<file path="src/rtl/product_readout_fifo_if.sv">
// Product readout bus: the upstream product strobe and readout command go in.
// The readout byte, flags and occupancy come back out.
interface product_readout_fifo_if;
    logic        prod_valid;
    logic [15:0] prod_in;
    logic [2:0]  comm;
    logic [7:0]  out_8b;
    logic        full;
    logic        empty;
    logic        ovf;
    logic [2:0]  count;

    modport master (
        output prod_valid, prod_in, comm,
        input  out_8b, full, empty, ovf, count
    );

    modport slave (
        input  prod_valid, prod_in, comm,
        output out_8b, full, empty, ovf, count
    );
endinterface

</file>
<file path="src/rtl/product_readout_fifo.sv">
// Four-entry readout FIFO for 16-bit multiplier products.
// A 3-bit command returns the head one byte at a time, pops the head,
// returns status, clears the overflow flag or flushes the FIFO.
// The byte read and the pop can also happen in the same cycle.
module product_readout_fifo (
    input  logic                   clk,
    input  logic                   rst,
    product_readout_fifo_if.slave  bus
);
    typedef enum logic [2:0] {
        CMD_NOP       = 3'b000,
        CMD_RD_LO     = 3'b001,
        CMD_RD_HI     = 3'b010,
        CMD_POP       = 3'b011,
        CMD_STATUS    = 3'b100,
        CMD_CLR_OVF   = 3'b101,
        CMD_FLUSH     = 3'b110,
        CMD_RD_HI_POP = 3'b111
    } cmd_e;

    logic [15:0] mem [4];
    logic [1:0]  wr_ptr, wr_ptr_d;
    logic [1:0]  rd_ptr, rd_ptr_d;
    logic [2:0]  count_q, count_d;
    logic        ovf_q, ovf_d;
    logic [7:0]  out_q, out_d;

    cmd_e        cmd;
    logic        is_full, is_empty;
    logic        flush, pop_do, push_do, push_drop;
    logic [15:0] head;

    assign cmd      = cmd_e'(bus.comm);
    assign is_full  = (count_q == 3'd4);
    assign is_empty = (count_q == 3'd0);
    assign head     = mem[rd_ptr];
    assign flush    = (cmd == CMD_FLUSH);

    // A pop on an empty FIFO is ignored.
    // When the FIFO is full, a pop in the same cycle frees the slot that the push needs.
    assign pop_do    = ((cmd == CMD_POP) || (cmd == CMD_RD_HI_POP)) && !is_empty;
    assign push_do   = bus.prod_valid && !flush && (!is_full || pop_do);
    assign push_drop = bus.prod_valid && !flush && is_full && !pop_do;

    // Next-state decode for pointers, occupancy, overflow flag and readout byte
    always_comb begin
        wr_ptr_d = wr_ptr;
        rd_ptr_d = rd_ptr;
        count_d  = count_q;
        ovf_d    = ovf_q;
        out_d    = out_q;
        if (flush) begin
            wr_ptr_d = 2'd0;
            rd_ptr_d = 2'd0;
            count_d  = 3'd0;
            ovf_d    = 1'b0;
            out_d    = 8'h00;
        end else begin
            if (push_do) wr_ptr_d = wr_ptr + 2'd1;
            if (pop_do)  rd_ptr_d = rd_ptr + 2'd1;
            case ({push_do, pop_do})
                2'b10:   count_d = count_q + 3'd1;
                2'b01:   count_d = count_q - 3'd1;
                default: count_d = count_q;
            endcase
            // A product dropped in the same cycle as CLR_OVF still sets the flag.
            // This way no overflow event is lost.
            if (cmd == CMD_CLR_OVF) ovf_d = 1'b0;
            if (push_drop)          ovf_d = 1'b1;
            // An empty FIFO reads as zero, so unwritten entries never appear on the output.
            case (cmd)
                CMD_RD_LO:                out_d = is_empty ? 8'h00 : head[7:0];
                CMD_RD_HI, CMD_RD_HI_POP: out_d = is_empty ? 8'h00 : head[15:8];
                CMD_STATUS:               out_d = {is_full, is_empty, ovf_q, 2'b00, count_q};
                default:                  out_d = out_q;
            endcase
        end
    end

    // Control state register with asynchronous reset
    always_ff @(posedge clk or posedge rst) begin
        if (rst) begin
            wr_ptr  <= 2'd0;
            rd_ptr  <= 2'd0;
            count_q <= 3'd0;
            ovf_q   <= 1'b0;
            out_q   <= 8'h00;
        end else begin
            wr_ptr  <= wr_ptr_d;
            rd_ptr  <= rd_ptr_d;
            count_q <= count_d;
            ovf_q   <= ovf_d;
            out_q   <= out_d;
        end
    end

    // Storage array has no reset; the occupancy count guards every read of it
    always_ff @(posedge clk) begin
        if (push_do) mem[wr_ptr] <= bus.prod_in;
    end

    assign bus.out_8b = out_q;
    assign bus.count  = count_q;
    assign bus.ovf    = ovf_q;
    assign bus.full   = is_full;
    assign bus.empty  = is_empty;
endmodule

</file>
<file path="src/flat_wrapper.sv">
// flat-port wrapper written by rule: the top's interface ports become plain ports
module product_readout_fifo_flat 
  (clk, rst, bus_prod_valid, bus_prod_in, bus_comm, bus_out_8b, bus_full, bus_empty, bus_ovf, bus_count);
  product_readout_fifo_if bus_i ();
  input  logic clk;
  input  logic rst;
  input wire logic [$bits(bus_i.prod_valid)-1:0] bus_prod_valid;
  input wire logic [$bits(bus_i.prod_in)-1:0] bus_prod_in;
  input wire logic [$bits(bus_i.comm)-1:0] bus_comm;
  output wire logic [$bits(bus_i.out_8b)-1:0] bus_out_8b;
  output wire logic [$bits(bus_i.full)-1:0] bus_full;
  output wire logic [$bits(bus_i.empty)-1:0] bus_empty;
  output wire logic [$bits(bus_i.ovf)-1:0] bus_ovf;
  output wire logic [$bits(bus_i.count)-1:0] bus_count;
  assign bus_i.prod_valid = bus_prod_valid;
  assign bus_i.prod_in = bus_prod_in;
  assign bus_i.comm = bus_comm;
  assign bus_out_8b = bus_i.out_8b;
  assign bus_full = bus_i.full;
  assign bus_empty = bus_i.empty;
  assign bus_ovf = bus_i.ovf;
  assign bus_count = bus_i.count;
  product_readout_fifo u_core (.clk(clk), .rst(rst), .bus(bus_i));
endmodule
</file>
<file path="config.mk">
export PLATFORM = ihp-sg13g2
export DESIGN_NAME = product_readout_fifo_flat
export DESIGN_NICKNAME = d
export VERILOG_FILES = /design/src/rtl/product_readout_fifo_if.sv /design/src/rtl/product_readout_fifo.sv /design/src/flat_wrapper.sv
export SDC_FILE = /design/constraint.sdc
export NUM_CORES = 1
export LEC_CHECK = 0
export ABC_AREA = 1
export BUFFER_PORTS_ARGS = -buffer_cell sg13g2_buf_1
export CORE_ASPECT_RATIO = 1.4
export CORE_MARGIN = 22
export CORE_UTILIZATION = 45
export CTS_CLUSTER_DIAMETER = 40
export CTS_CLUSTER_SIZE = 8
export DETAILED_ROUTE_END_ITERATION = 7
export GPL_TIMING_DRIVEN = 0
export SETUP_SLACK_MARGIN = 0.15
export SLEW_MARGIN = 20
export SYNTH_ARGS = -nofsm -noshare
export SYNTH_HDL_FRONTEND = slang
export SYNTH_SLANG_ARGS = --single-unit
export TNS_END_PERCENT = 1
</file>
<file path="constraint.sdc">
create_clock -name clk -period 1.4 [get_ports clk]
set_input_delay 0.28 -clock clk [delete_from_list [all_inputs] [get_ports clk]]
set_output_delay 0.28 -clock clk [all_outputs]
set_load 0.005 [all_outputs]
</file>
## After elaboration in Yosys (flattened, before gate mapping)

Memory sizes are Yosys's and may differ from the RTL's.
Index checks and enable logic that the tools add are counted.

- Flip-flop bits (word level): 16
- Latch bits: 0
- Bits in writable memories: 64
- Memory bits (read-only): 0
- Input bits: 22
- Output and inout bits: 14
- Word-level logic and storage cells: 53
- Memories: 1

Memories:

| name | depth | width | rd ports | clocked after memory_dff | wr ports | RTL line | RTL |
|---|---|---|---|---|---|---|---|
| u_core.mem | 4 | 16 | 1 | 0 | 1 | product_readout_fifo.sv:21 | `logic [15:0] mem [4];` |

- Add/sub/neg operators: 4
- Multipliers: 0
- Divide/modulo/power cells: 0
- Order comparisons: 0
- Equality and inequality tests: 10
- Shift-type cells: 0
- Muxes and demuxes: 15
- Bitwise gates (word level): 0
- Reduce and logical (&&, ||, !) cells: 18

Operators by type and width:

| kind | number |
|---|---|
| $mux W8 | 3 |
| $pmux W8 S3 | 1 |
| $eq A3 B3 Y1 const B | 5 |
| $mux W2 | 4 |
| $eq A3 B2 Y1 const B | 2 |
| $pmux W3 S2 | 1 |
| $reduce_bool A3 Y1 | 2 |
| $logic_and A1 B1 Y1 | 5 |
| $mux W1 | 5 |
| $add A2 B1 Y2 const B | 2 |
| $logic_not A1 Y1 | 4 |
| $reduce_bool A2 Y1 | 2 |
| $reduce_bool A4 Y1 | 1 |
| $add A3 B1 Y3 const B | 1 |
| $eq A3 B1 Y1 const B | 1 |
| $logic_not A3 Y1 | 1 |
| $mux W3 | 1 |
| $sub A3 B1 Y3 const B | 1 |
| $eq A2 B1 Y1 const B | 1 |
| $eq A2 B2 Y1 const B | 1 |
| $logic_or A1 B1 Y1 | 2 |
| $reduce_or A2 Y1 | 1 |

## Longest topological paths before layout

- Depth in word-level cells: 8
- Mapped depth: 11
- Mapped depth without buffers: 9

## Worst setup path after synthesis

Ideal clock, no wire load.

- Kind: input-to-reg
- Start: input port bus_comm[0]
- End: memory u_core.mem[0][12]
- Library setup time: 126 ps
- Arrival: 927 ps
- Required time: 1274 ps
- Setup slack: 347 ps
- Cell stages on the path: 11
- Path buffers: 2
- Cell sequence: inv_2 -> nand2_2 -> nor2_2 -> nor2b_2 -> nand2_2 -> inv_2 -> nand3_1 -> buf_4 -> buf_8 -> nand2_1 -> o21ai_1

- Longest elaborated chain between the ends: 7
- Elaborated cells between the ends (all ways): 11
- Classes of those cells: 3 x eq/ne; 2 x mux; 6 x reduce/logical

Ends and longest elaborated chain:

| element | RTL line | RTL |
|---|---|---|
| from (decl) | flat_wrapper.sv:9 | `input wire logic [$bits(bus_i.comm)-1:0] bus_comm;` |
| $eq A3 B2 Y1 or $eq A3 B3 Y1 (tied branches) | product_readout_fifo.sv:41 | `assign pop_do = ((cmd == CMD_POP) \|\| (cmd == CMD_RD_HI_POP)) && !is_empty;` |
| $logic_or A1 B1 Y1 | product_readout_fifo.sv:41 |  |
| $logic_and A1 B1 Y1 | product_readout_fifo.sv:41 |  |
| $logic_or A1 B1 Y1 | product_readout_fifo.sv:42 | `assign push_do = bus.prod_valid && !flush && (!is_full \|\| pop_do);` |
| $logic_and A1 B1 Y1 * | product_readout_fifo.sv:42 |  |
| $mux W1 * | product_readout_fifo.sv:99 | `if (push_do) mem[wr_ptr] <= bus.prod_in;` |
| $mux W1 (implied by the code) * | product_readout_fifo.sv:99 |  |
| to (decl) | product_readout_fifo.sv:21 |  |

Every way passes the cells marked *; elsewhere a longest branch is shown, timed or not.

## Final worst setup path

- Start: input port bus_comm[0]
- End: memory u_core.mem[1][11]

Same word-level chain as after synthesis.

==> results.rst <==
.. list-table::
   :header-rows: 1

   * - Metric
     - Value
   * - Outcome
     - finished, violations left
   * - Violations in the final reports
     - fanout limit
   * - Share of power burned in the clock network
     - 23.2%
   * - Fraction of power consumed by sequential logic
     - 46.3%
   * - Total global routing overflow
     - 0
   * - RSZ-0062 raised after global routing
     - true
   * - Final total negative setup slack
     - 0 ns
   * - Most frequent standard cell in the layout excluding fill and tap cells
     - sg13g2_nand2_1
   * - Simple-Gate Fraction of Synth Area
     - 26.07%
   * - Clock slew at the register clock pins of the worst setup and hold paths
     - 0.03 ns
   * - Count of vias placed by the detailed router
     - 3643
   * - Fraction of layout instances using a drive strength above 1
     - 13.50%
   * - Max Clock Skew
     - 0.004257 ns
   * - 1st-iter DRT viols
     - roughly 200
   * - Fraction of synthesized area in multiplexers
     - 0%
   * - Post-route worst setup slack
     - roughly 0.21 ns
   * - Synthesized instance count
     - roughly 480
   * - Yosys synthesis warning count
     - 1
   * - Synth Register Bits
     - 80
   * - Arrival time of data at the critical path endpoint
     - 1.35 ns
   * - Worst R2R Setup Slack
     - approximately 0.22 ns
   * - FMAX
     - 839.0 MHz
   * - Minimum setup slack after placement
     - -0.2861 ns
   * - Top flip-flop cell by instance count after synthesis
     - sg13g2_dfrbpq_1
   * - Well Taps
     - 0
   * - Drt via density
     - 5.719
   * - Average detailed-routed wire length per instance
     - 25.89 um
   * - Top library cells by usage in the layout, fill and taps aside
     - 133 x sg13g2_nand2_1, 88 x sg13g2_o21ai_1, 76 x sg13g2_dfrbpq_1, 64 x sg13g2_tiehi, 55 x sg13g2_buf_1
   * - Required time at the endpoint of the critical path
     - 1.56 ns
   * - Sequential standard cell area
     - 3926 um^2
   * - Detailed Place HPWL
     - 12790 um
   * - Startpoint of the worst register-to-register path
     - u_core.bus.count[0]
   * - Clock tree from TritonCTS
     - done
   * - Y dimension of the die
     - slightly below 200 um
   * - Pleak
     - 460.9 nW
   * - Comb pwr share
     - between 30 and 40%
   * - Cell taking the most area after synthesis
     - sg13g2_dfrbpq_1
   * - Placer's final routability congestion estimate
     - roughly 0.52
   * - Max_cap viols
     - 0
   * - H-Tree Depth
     - 4
   * - Count of final hold-check violations
     - 0
   * - Classification of the worst setup path
     - in -> reg
   * - Net switching power of the design
     - 2.791 mW
   * - Fraction of post-synthesis cell area in the top cell type by area
     - between 50% and 60%
   * - P&R area growth vs syn
     - 29.15%
   * - Total count of max-transition violations in the final report
     - 0
   * - Tightest Pin Transition
     - 0.3042 ns
   * - Clock root buffer
     - sg13g2_buf_8
   * - Antenna diode count
     - 0
   * - DRC
     - 0
   * - Top-Level Pins
     - 36
   * - Maximum number of pins on one net before global-route repair
     - 17
   * - Fill count
     - 870
   * - Horiz. Die Dim
     - 151.7 um
   * - Count of endpoints failing setup in the final report
     - 0
   * - Total standard cell area after synthesis
     - approximately 7300 um^2
   * - Core Footprint
     - 15850 um^2
   * - Ratio of final minimum period to clock period
     - roughly 85%
   * - Maximum fanout along the worst path
     - 8
   * - Full die area
     - 29540 um^2
   * - WL Metal2
     - ~8800 um
   * - Critical path startpoint category
     - input port
   * - Path category of the worst min-delay check
     - in -> async
   * - Initial core utilization
     - a little under half
   * - Cell types occupying the most area after synthesis
     - sg13g2_dfrbpq_1 54%, sg13g2_nand2_1 13%, sg13g2_o21ai_1 11%
   * - Combinational family with the most area after synthesis
     - simple AND/OR/NAND/NOR gates
   * - Total iterations of the first detailed-routing run
     - 4
   * - Average cell area after synthesis
     - 15.16 um^2
   * - Area taken by multi-input logic gates
     - 2867 um^2
   * - Max-fanout violation count
     - 1
   * - Amount of wire on Metal3 after detailed routing
     - 6389 um
   * - Compound-cell area share of the yosys netlist
     - 12.66%
   * - Number of buffers created by CTS
     - 17
   * - First-pass GRT wire length
     - 24780 um
   * - Fraction of the yosys area taken by sequential cells
     - 53.64%
   * - FF-to-FF End
     - u_core.mem[1][15]
   * - Number of global-route vias before repair
     - 3532
   * - Initial antenna violation count
     - 0
   * - Number of distinct library cell variants in the gate-level netlist after synthesis
     - 21
   * - Site Rows
     - 39
   * - Clock insertion delay at the later pin of the skew report
     - about 0.30 ns
   * - Detail Route Metal4 WL
     - 1315 um
   * - Clock buffer depth
     - 2
   * - Post-layout nets
     - 661
   * - Worst vdd rail ir drop
     - approximately 19000 uV
   * - Number of antenna-violating nets in the routed design
     - 0
   * - Final Critical Period
     - roughly 1.2 ns
   * - Xor and xnor fraction of the mapped netlist area
     - 0.1987%
   * - Length in cells of the worst reg-to-reg path
     - 9
   * - Critical Path Sink Type
     - flop
   * - Number of sinks driven by the clock tree
     - 80
   * - Gr usage total
     - roughly 7.7%
   * - WL final
     - 16490 um
   * - Quantity of I/O buffers inserted on ports
     - 35
   * - Pwr Density
     - 1110 nW/um^2
   * - Internal cell power
     - 7.686 mW
   * - Worst slew slack as a fraction of its limit
     - 87.87%
   * - Net switching share of the total power
     - 26.64%
-- critical path, cell delays in order --
cell,delay (ns)
sg13g2_buf_1,0.10
sg13g2_inv_2,0.05
sg13g2_nand2_2,0.06
sg13g2_nor2_2,0.09
sg13g2_nor2b_2,0.07
sg13g2_nand2_2,0.08
sg13g2_nor2_2,0.10
sg13g2_nand2_2,0.13
sg13g2_buf_4,0.13
sg13g2_buf_2,0.14
sg13g2_o21ai_1,0.12
-- power by group through the flow --
stage	sequential [mW]	combinational [mW]	clock, mW
finish	4.86	3.19	2.43
global route	4.92	3.56	2.56
CTS	4.87	2.82	2.46
detailed placement	4.89	2.62	0
global placement	4.86	2.42	0
floorplan	4.79	1.72	0
-- worst max path at each step --
stage | from | to | slack, ns | cells past startpoint
3_5_place_dp | u_core.rd_ptr[1] | u_core.bus.out_8b[5] | -0.29 | 11
4_1_cts | u_core.bus.count[1] | u_core.mem[2][0] | 0.12 | 10
2_1_floorplan | bus_comm[0] | u_core.mem[0][12] | 0.35 | 11
5_1_grt | u_core.rd_ptr[0] | u_core.bus.out_8b[5] | 0.13 | 12
3_3_place_gp | bus_comm[0] | u_core.mem[3][9] | 0.06 | 11
6_report | bus_comm[0] | u_core.mem[1][11] | 0.21 | 11
-- cell families after synthesis --
| kind of cell | count (synthesis) |
|---|---|
| DFF | 80 |
| AOI/OAI and AO/OA | 102 |
| other | 1 |
| xor gates and xnor gates | 1 |
| and+or+nand+nor | 239 |
| buffers and inverters | 59 |
-- final cells by class --
type | instances | share of cell area [%]
clock buffers | 17 | 7.941
flip-flops and latches | 80 | 41.61
inverters | 33 | 2.077
multi-input cells | 342 | 30.38
plain buffers | 26 | 4.730
tie cells | 64 | 4.922
repair buffers | 75 | 8.345
-- per-stage QoR --
step                instances  util (%)  hold slack [ns]  power (mW)  area [um^2]
floorplan                 545         -           0.2645       6.507         7764
global placement          580     50.58           0.2760       7.279         8018
detailed placement        606     51.77           0.2795       7.508         8207
CTS                       624     57.43           0.1740       10.15         9103
global route              637     59.54           0.1781       11.03         9437
finish                    637     59.54           0.1881       10.48         9437
-- flip-flops by register name, indices dropped and copies added, names as in the netlist --
name and flops:
u_core.wr_ptr 2, u_core.bus.ovf 1, u_core.bus.count 3, u_core.mem 64
u_core.rd_ptr 2, u_core.bus.out_8b 8
-- Yosys cell counts (7+ instances only) --
library cell     instances
sg13g2_nor3_1            9
sg13g2_buf_4             7
sg13g2_dfrbpq_1         80
sg13g2_inv_1            29
sg13g2_o21ai_1          88
sg13g2_nor2_1           22
sg13g2_nand2b_1         22
sg13g2_nand2_1         134
sg13g2_buf_1             7
sg13g2_nand3_1          36
sg13g2_a21oi_1          14
-- routing by layer --
metal,share of wire [%],vias up,track usage (%)
Metal1,-,1877,-
Metal2,53,1649,20.96
Metal3,39,114,10.73
Metal4,8.0,3,0.4613
Metal5,0.15,-,0
-- what timing repair did --
item	4_1_cts	5_1_grt
endpoints found under the hold margin	0	0
hold buffers	0	0
endpoints found under the setup margin	68	67
setup buffers	1	13
gates cloned	0	0
pin swaps	4	11
gates resized for setup	41	31
Note: power is estimated with default switching activity, not from simulation.
